**src/rtl/gpio_bus_master.sv**
```systemverilog
// Single-outstanding initiator for the valid/ready peripheral bus: takes one
// command, holds it on the bus until ready or timeout, then returns a response.
module gpio_bus_master #(
  parameter int unsigned TIMEOUT = 255
) (
  input  logic        clk,
  input  logic        resetn,
  // Command port
  input  logic        cmd_valid,
  output logic        cmd_ready,
  input  logic        cmd_write,
  input  logic        cmd_ctrl,
  input  logic [31:0] cmd_wdata,
  input  logic [3:0]  cmd_wstrb,
  // Response port
  output logic        rsp_valid,
  input  logic        rsp_ready,
  output logic [31:0] rsp_rdata,
  output logic        rsp_err,
  // Peripheral bus
  output logic        valid,
  input  logic        ready,
  output logic        ctrl,
  output logic [31:0] wdata,
  output logic [3:0]  wstrb,
  input  logic [31:0] rdata
);

  typedef enum logic [1:0] {IDLE, REQ, RSP} state_e;

  // Abort fires on the last of TIMEOUT request cycles (counter starts at 0).
  localparam logic [15:0] TMO_LAST = 16'(TIMEOUT - 1);

  state_e      state_q, state_d;
  logic [15:0] cnt_q, cnt_d;
  logic        valid_q, valid_d;
  logic        ctrl_q, ctrl_d;
  logic [31:0] wdata_q, wdata_d;
  logic [3:0]  wstrb_q, wstrb_d;
  logic        rsp_valid_q, rsp_valid_d;
  logic [31:0] rsp_rdata_q, rsp_rdata_d;
  logic        rsp_err_q, rsp_err_d;

  always_comb begin
    // NOTE: every target is defaulted to its held value first, so no path leaves it unassigned and no latch is inferred.
    state_d     = state_q;
    cnt_d       = cnt_q;
    valid_d     = valid_q;
    ctrl_d      = ctrl_q;
    wdata_d     = wdata_q;
    wstrb_d     = wstrb_q;
    rsp_valid_d = rsp_valid_q;
    rsp_rdata_d = rsp_rdata_q;
    rsp_err_d   = rsp_err_q;

    unique case (state_q)
      IDLE: begin
        if (cmd_valid) begin
          ctrl_d  = cmd_ctrl;
          wdata_d = cmd_wdata;
          wstrb_d = cmd_write ? cmd_wstrb : 4'b0000;
          cnt_d   = '0;
          valid_d = 1'b1;
          state_d = REQ;
        end
      end
      REQ: begin
        // ready takes priority over a timeout landing on the same edge.
        if (ready) begin
          rsp_rdata_d = rdata;
          rsp_err_d   = 1'b0;
          valid_d     = 1'b0;
          rsp_valid_d = 1'b1;
          state_d     = RSP;
        end else if (cnt_q == TMO_LAST) begin
          rsp_rdata_d = '0;
          rsp_err_d   = 1'b1;
          valid_d     = 1'b0;
          rsp_valid_d = 1'b1;
          state_d     = RSP;
        end else if (cnt_q != 16'hFFFF) begin
          cnt_d = cnt_q + 16'd1;
        end
      end
      RSP: begin
        if (rsp_ready) begin
          rsp_valid_d = 1'b0;
          state_d     = IDLE;
        end
      end
      default: begin
        valid_d     = 1'b0;
        rsp_valid_d = 1'b0;
        state_d     = IDLE;
      end
    endcase
  end

  always_ff @(posedge clk) begin
    // NOTE: sequential state is updated with non-blocking assignments so all flops sample pre-edge values.
    if (!resetn) begin
      state_q     <= IDLE;
      cnt_q       <= '0;
      valid_q     <= 1'b0;
      ctrl_q      <= 1'b0;
      wdata_q     <= '0;
      wstrb_q     <= '0;
      rsp_valid_q <= 1'b0;
      rsp_rdata_q <= '0;
      rsp_err_q   <= 1'b0;
    end else begin
      state_q     <= state_d;
      cnt_q       <= cnt_d;
      valid_q     <= valid_d;
      ctrl_q      <= ctrl_d;
      wdata_q     <= wdata_d;
      wstrb_q     <= wstrb_d;
      rsp_valid_q <= rsp_valid_d;
      rsp_rdata_q <= rsp_rdata_d;
      rsp_err_q   <= rsp_err_d;
    end
  end

  assign cmd_ready = (state_q == IDLE);
  assign valid     = valid_q;
  assign ctrl      = ctrl_q;
  assign wdata     = wdata_q;
  assign wstrb     = wstrb_q;
  assign rsp_valid = rsp_valid_q;
  assign rsp_rdata = rsp_rdata_q;
  assign rsp_err   = rsp_err_q;

endmodule

```
**config.mk**
```make
export PLATFORM = ihp-sg13g2
export DESIGN_NAME = gpio_bus_master
export DESIGN_NICKNAME = d
export VERILOG_FILES = /design/src/rtl/gpio_bus_master.sv
export SDC_FILE = /design/constraint.sdc
export NUM_CORES = 1
export LEC_CHECK = 0
export BUFFER_PORTS_ARGS = -buffer_cell sg13g2_buf_2
export CAP_MARGIN = 20
export CORE_ASPECT_RATIO = 1.5
export CORE_MARGIN = 17
export CORE_UTILIZATION = 55
export CTS_CLUSTER_DIAMETER = 200
export DETAILED_ROUTE_END_ITERATION = 12
export GPL_TIMING_DRIVEN = 0
export PLACE_DENSITY_LB_ADDON = 0.25
export SLEW_MARGIN = 15
export SYNTH_ARGS = -nofsm -noshare
export SYNTH_HDL_FRONTEND = slang
export SYNTH_SLANG_ARGS = --single-unit
```
**constraint.sdc**
```tcl
create_clock -name clk -period 3.85 [get_ports clk]
set_input_delay 0.1925 -clock clk [delete_from_list [all_inputs] [get_ports clk]]
set_output_delay 0.1925 -clock clk [all_outputs]
set_load 0.02 [all_outputs]
```
# == Word level (Yosys, flattened, before mapping) ==
# Cells that the tools add are included.
# word_totals
input_bits,75
out_inout_bits,73
elab_cells,53
register_bits,90
# op_classes
addsub,1
bitwise_logic,2
mux,22
reduce_logical,9
eq_ne,10
# op_table
operator,n
$mux W16,4
$mux W32,2
$pmux W16 S2,1
$add A16 B1 Y16 const B,1
$eq A16 B8 Y1 const B,1
$ne A16 B16 Y1 const B,1
$ne A2 B2 Y1 const B,5
$reduce_and A3 Y1,3
$mux W2,4
$mux W1,7
$pmux W1 S3,2
$pmux W2 S3,1
$reduce_and A5 Y1,1
$mux W4,1
$reduce_and A2 Y1,2
$reduce_bool A2 Y1,2
$ne A3 B3 Y1 const B,1
$eq A2 B1 Y1 const B,1
$eq A2 B2 Y1 const B,1
$logic_not A2 Y1,1
$not A1 Y1,2

# == Depth between registers and ports, before layout ==
# Gate-level depths: netlist of the first run.
# depth
word_depth,5
mapped_depth,7
depth_no_buf,5

# == Worst setup path before layout of the first run ==
# No wires, ideal clock.
# synth_path
path_kind,register -> register
from,reg cnt_q[5]
to,reg cnt_q[10]
arrival_time_ns,1.210
setup_ns,0.138
t_required_ns,3.712
path_buffers,2
path_stages_with_launch,8
synth_period_minus_slack_ns,1.348
setup_slack_ns,2.502
path_cell_list,dfrbpq_1 nand4_1 nor4_2 a221oi_1 buf_4 or2_1 buf_4 a221oi_1
# synth_via
elab_chain_cells,5
elab_cells_between_ends,10
cone_classes,add/sub: 1; eq/ne: 4; mux: 4; reduce/logical: 1
# synth_rtl
element,line_no,rtl
start: declaration,35,"logic [15:0] cnt_q, cnt_d;"
start signal: assignment,113,cnt_q <= cnt_d;
$add A16 B1 Y16,82,cnt_d = cnt_q + 16'd1;
$mux W16,81,end else if (cnt_q != 16'hFFFF) begin
$mux W16,75,end else if (cnt_q == TMO_LAST) begin
$mux W16,69,if (ready) begin
$pmux W16 S2,56,unique case (state_q)
# Parallel ways exist; a longest one is shown, timed or not. The select of a mux whose other input is x is not followed.
# A chain may end at the register's enable or synchronous reset.

# == Final worst setup path of the first run ==
# layout_path
from,reg cnt_q[5]
to,reg cnt_q[3]
# layout_via
elab_chain_cells,3
elab_cells_between_ends,5
cone_classes,eq/ne: 4; reduce/logical: 1
# layout_rtl
element,line_no
$ne A16 B16 Y1 / $eq A16 B8 Y1 (equally long branches),"81, 75"
$ne A2 B2 Y1 (no line),--
$reduce_and A5 Y1 (no line) *,--
# Every way passes the cells marked *; elsewhere a longest branch is shown, timed or not.

==> results.cfg, run 1 <==
[detailed_routing]
routed_wire_per_std_cell_um = 24.81
via_total_after_detailed_routing = 4241
initialDrtViolationCount = 300
vias_per_cell = 5.617
drt_wl_total_um = 18730
first_pass_iters = 4
postRouteAntennaNets = 0
remaining_drc_errors = 0

[clocking]
cts_post_setup_buffers_inserted = 0
cts_buffers = 17
cts.root.buffer_cell = buf_8
h_tree_lvl_count = 4
cts.sink_count = 90
cts_tree = built
clkSlewWorstSetupHoldPaths_ns = 0.03
clockBufferDepth = 2
insertion_delay_to_the_later_sink_of_the_worst_skew_pair_ns = 0.30
cts-hold-fix-buffers = 0
cts.repair.resized = 0

[yosys]
post_synth.cell_area_avg_um2 = 16.40
synth_top_cells_by_area = dfrbpq_1 58%, nand2_1 11%, a21oi_1 9.9%
dominant_combinational_cell_family_by_area_after_synthesis = simple AND/OR/NAND/NOR gates
yosys.area.top_type = dfrbpq_1
yosys.area_share.simple_pct = 19.78
postSynth.topFlopCell = dfrbpq_1
synth_compound_area_share_pct = 17.93
top_count_cell_post_synth = nand2_1
yosys_warnings = 1
ys_ff_latch = 90
synth_largest_type_area_fraction_pct = 57.71
yosys-mux-area-fraction_pct = 0
netlist_instances = 466
post_synthesis_share_of_cell_area_spent_on_xor_and_xnor_gates_pct = 0
portion_of_the_post_synthesis_area_used_by_sequential_elements_pct = 57.71
synthesis.area_um2 = 7640
synthDistinctLibCells = 26
synth_commonest_cells = 117 x nand2_1, 90 x dfrbpq_1, 83 x a21oi_1, 41 x o21ai_1, 33 x buf_1

[global_route]
grt_pass1_vias = 4192
global_route.overflow_total = 0
grt_antenna_before_repair = 0
pin_count_of_the_biggest_net_entering_global_routing = 17
grt_usage_pct = 11.35
grt_first_pass_wirelength_um = 28890

[cells_and_area]
area_growth_syn_to_layout_pct = 38.97
finish.net_count = 826
drive_gt1_share_pct = 22.25
final_core_utilization_pct = 79.48
diodes = 0
stdcell_count = 755

[floorplanning]
dieHeight_um = 178.4
core_region_area_um2 = 13360
taps = 0
floorplan.io_pins = 148
num_rows = 37
design.die.area_um2 = 23230
die_width_um = 130.2
initial_cell_density_of_the_core_pct = 57.19

[sta]
tightest_slew_ns = 0.3686
finalHoldViolCount = 0
post-route-period-util_pct = 48.06
drv_slew = 0
fanout_violations = 1
post-route-min-period_ns = 1.850
fin_skew_ns = 0.005288
setup_tns_final_ns = 0
fmaxAchievable_ghz = 0.5404
worst_slack_ns = 2.000
grt_setup_unrepaired = no
setup-violations-final = 0
timing.slew.headroom_pct = 85.30

[critical_path]
critPathRequiredTime_ns = 4.02
worstSetupStartpointType = flop
path_class = reg -> reg
critical_path.endpoint_type = flop
cells_on_worst_reg2reg_path = 9
path_max_fanout = 8
worst_ep_arrival_time_ns = 2.02

[hold_path]
hold_path.class = in -> reg
number_of_instances_on_the_worst_hold_path = 3

[outcome]
run_status = finished, violations left
violations = max-fanout violations

[job]
drv.max_cap_violation_count = 0

[placement]
place.detailed.hpwl_um = 15000
dpl_worst_slack_ns = 2.020
place.detailed.instances = 732
portBuffers = 146
place.gp.congestion = 0.5506

[power_and_ir_drop]
vdd_ir_drop_max_uv = 2699
power_leakage_uw = 0.2406
p_per_area_nw_per_um2 = 229.2
[per-layer routing]
metal	vias up	wire (µm)	track usage, %
Metal5	-	1	0
Metal2	1911	10330	32.66
Metal3	169	7349	14.89
Metal4	2	1045	0.5589
Metal1	2159	-	-
[cell families after synthesis]
kind of cell	count (synthesis)
and+or+nand+nor	184
AOI/OAI and AO/OA	143
DFF	90
buffers and inverters	48
other	1
[per-stage QoR]
step,hold WS (ns),total power (µW),cell area [µm²]
finish,0.06573,2434,10620
global route,0.04734,2498,10620
CTS,0.04694,2444,10620
detailed placement,0.2901,1530,9836
global placement,0.2827,1513,9611
floorplan,0.2782,1436,8286
[area by class of cell]
| type | instances | area, µm² |
|---|---|---|
| Buffer | 36 | 277.6 |
| Clock buffer | 17 | 749.3 |
| Clock inverter | 6 | 32.66 |
| Fill cell | 564 | 2742 |
| Inverter | 12 | 65.32 |
| Multi-Input combinational cell | 327 | 2881 |
| Sequential cell | 90 | 4409 |
| Tie cell | 90 | 653.2 |
| Timing Repair Buffer | 177 | 1550 |
[layout by cell type, fill, tap and decap left out, drive strengths merged]
cell / count
buf: 230
nand2: 117
dfrbpq: 90
tiehi: 90
a21oi: 84
o21ai: 41
inv: 18
nor2: 14
and2: 9
nand3: 8
a221oi: 8
nand3b: 8
a22oi: 7
nand2b: 6
nand4: 5
nor3: 5
nor4: 5
a21o: 3
or4: 2
nor2b: 2
and4: 2
or2: 1
[state kept, by name, indices dropped and copies added (netlist names)]
signal / flops
rsp_rdata: 32
rsp_valid: 1
wdata: 32
rsp_err: 1
ctrl: 1
valid: 1
cnt_q: 16
wstrb: 4
state_q: 2
[critical path, stage by stage, from the launching register on]
cell and delay [ns]:
dfrbpq_1 0.25, nand4_1 0.36, nor4_2 0.25, a221oi_1 0.14, buf_4 0.11, buf_1 0.13, buf_2 0.12, buf_1 0.15
nand3b_1 0.13, a21oi_1 0.07
[power by group]
| part | total, µW | switching (µW) | internal, µW |
|---|---|---|---|
| sequential | 1330 | 13.1 | 1320 |
| combinational | 194 | 121 | 72.2 |
| clock | 911 | 285 | 626 |
| total | 2430 | 420 | 2010 |
[worst paths after layout]
| path | from | endpoint | slack [ns] |
|---|---|---|---|
| min | rdata[28] | rsp_rdata[28] | 0.07 |
| min reg2reg | wdata[13] | wdata[13] | 0.30 |
| max reg2reg | cnt_q[5] | cnt_q[3] | 2.00 |
| max | cnt_q[5] | cnt_q[3] | 2.00 |
(Power assumes the default switching activity.)
==> run 2, diff against run 1 <==
- CORE_UTILIZATION: 55 -> 52
- clock period: 3.85 -> 1.9 ns (I/O delays scaled with it)
==> run 2 against run 1 <==
Effect of this change: the run still ends with max-fanout violations unresolved; total power grew 110%; die area grew 4.4%; register-to-register slack lost 1.9 ns.
==> results.cfg, run 2 (synthesized netlist as in run 1, its figures left out) <==
[outcome]
run_status = finished, violations left
violations = max-fanout violations

[clocking]
insertion_delay_to_the_later_sink_of_the_worst_skew_pair_ns = 0.30
h_tree_lvl_count = 4
cts.sink_count = 90
cts_buffers = 17
cts_tree = built
clkSlewWorstSetupHoldPaths_ns = 0.03
cts.root.buffer_cell = buf_8
clockBufferDepth = 2

[global_route]
grt_usage_pct = 13.05
global_route.usage.metal3_pct = 16.33
grt_pass1_vias = 4690
grt_antenna_before_repair = 0
global_route.overflow_total = 0
pin_count_of_the_biggest_net_entering_global_routing = 17
grt.metal4_usage_pct = 1.810
gr-max-usage-layer = Metal2
grt_first_pass_wirelength_um = 34470
grtUsagemetal2_pct = 36.66

[cells_and_area]
commonest_cells_after_routing_fill_and_taps_aside = 149 x buf_2, 117 x nand2_1, 90 x dfrbpq_1, 90 x tiehi, 83 x a21oi_1
final_layout_fill_cell_count = 477
final_core_utilization_pct = 83.72
area_growth_syn_to_layout_pct = 54.88
layout_commonest_cell = buf_2
diodes = 0
finish.net_count = 902
stdcell_count = 831
drive_gt1_share_pct = 20.58

[floorplanning]
die_width_um = 133.0
core_region_area_um2 = 14130
num_rows = 38
taps = 0
dieHeight_um = 182.5
initial_cell_density_of_the_core_pct = 54.06
floorplan.io_pins = 148
design.die.area_um2 = 24260

[sta]
post-route-period-util_pct = 94.47
fin_skew_ns = 0.007076
drv_slew = 0
finalHoldViolCount = 0
grt_setup_unrepaired = no
setup_tns_final_ns = 0
fmaxAchievable_ghz = 0.5571
fin_worst_hold_slack_ns = 0.02387
setup-violations-final = 0
fanout_violations = 1
timing.slew.headroom_pct = 87.17
tightest_slew_ns = 0.3216
post-route-min-period_ns = 1.795

[critical_path]
crit-reg2reg-capture = rsp_rdata[17]
critPathRequiredTime_ns = 2.05
timing.critical_path.from = cnt_q[10]
worst_ep_arrival_time_ns = 1.95
path_max_fanout = 8
path_class = reg -> reg
ff_to_ff_start = cnt_q[10]
r2r_setup_slack_ns = 0.10
critical_path.endpoint_type = flop
cells_on_worst_reg2reg_path = 8
worstSetupStartpointType = flop

[detailed_routing]
routed_wire_per_std_cell_um = 27.21
initialDrtViolationCount = 466
vias_per_cell = 5.813
via_total_after_detailed_routing = 4831
drt_wl_total_um = 22610
postRouteAntennaNets = 0
remaining_drc_errors = 0
first_pass_iters = 4

[placement]
portBuffers = 146
place.detailed.hpwl_um = 14560
place.detailed.instances = 732
place.gp.congestion = 0.5377

[power_and_ir_drop]
total_power_uw = 5059
vdd_ir_drop_max_uv = 6708
power_leakage_uw = 0.2531
p_per_area_nw_per_um2 = 427.5

[hold_path]
hold_path.class = in -> reg
worst_hold_endpoint = wdata[26]
number_of_instances_on_the_worst_hold_path = 3
min_from = cmd_wdata[26]

[job]
drv.max_cap_violation_count = 0
[run 2: cell types whose count changed in the layout (fill, tap and decap cells not counted), sizes merged]
| cell | change |
|---|---|
| buf | +4 |
| dlygate4sd3 | +72 |
[run 2: per-layer routing]
metal   vias up  routed length, µm
Metal1     2314                  -
Metal2     2216              12190
Metal3      297               8262
Metal4        4               2158
Metal5        -                  2
[run 2: what timing repair did]
action / CTS / global route
endpoints found under the setup margin: 0 / 28
endpoints found under the hold margin: 68 / 0
setup buffers: 0 / 4
resized for setup: 0 / 1
hold buffers: 72 / 0
[run 2: worst max-delay path by stage]
stage / endpoint / slack [ns] / depth (start not counted)
final: rsp_rdata[17] / 0.10 / 8
after global routing: cnt_q[3] / 0.02 / 9
after CTS: cnt_q[3] / 0.02 / 9
after detailed placement: cnt_q[3] / 0.04 / 9
after global placement: rsp_rdata[29] / 0.32 / 6
after floorplan: cnt_q[10] / 0.55 / 7
[run 2: through the flow]
step | cell area (µm²) | setup slack [ns]
2_1_floorplan | 8286 | 0.5517
4_1_cts | 11790 | 0.01962
6_report | 11830 | 0.1050
5_1_grt | 11830 | 0.01591
3_3_place_gp | 9611 | 0.3226
3_5_place_dp | 9836 | 0.04419
[run 2: worst max-delay path, cell delays in order, from the launching register on]
cell	delay [ns]
dfrbpq_1	0.22
or4_1	0.21
nor4_1	0.29
a21oi_2	0.13
buf_1	0.16
buf_1	0.14
buf_1	0.17
o21ai_1	0.19
a21oi_1	0.16
[run 2: area by class of cell]
class / count / area [µm²] / share of cell area, %
inverters: 12 / 65.32 / 0.5520
clock buffers: 17 / 749.3 / 6.332
multi-input cells: 327 / 2881 / 24.35
plain buffers: 36 / 277.6 / 2.346
clock inverters: 6 / 32.66 / 0.2760
tie cells: 90 / 653.2 / 5.520
flip-flops and latches: 90 / 4409 / 37.26
repair buffers: 253 / 2765 / 23.37
[run 2: power breakdown]
part	switching, µW	internal (µW)	total [µW]
logic	277	225	502
clock network	592	1270	1860
registers	30.0	2670	2700
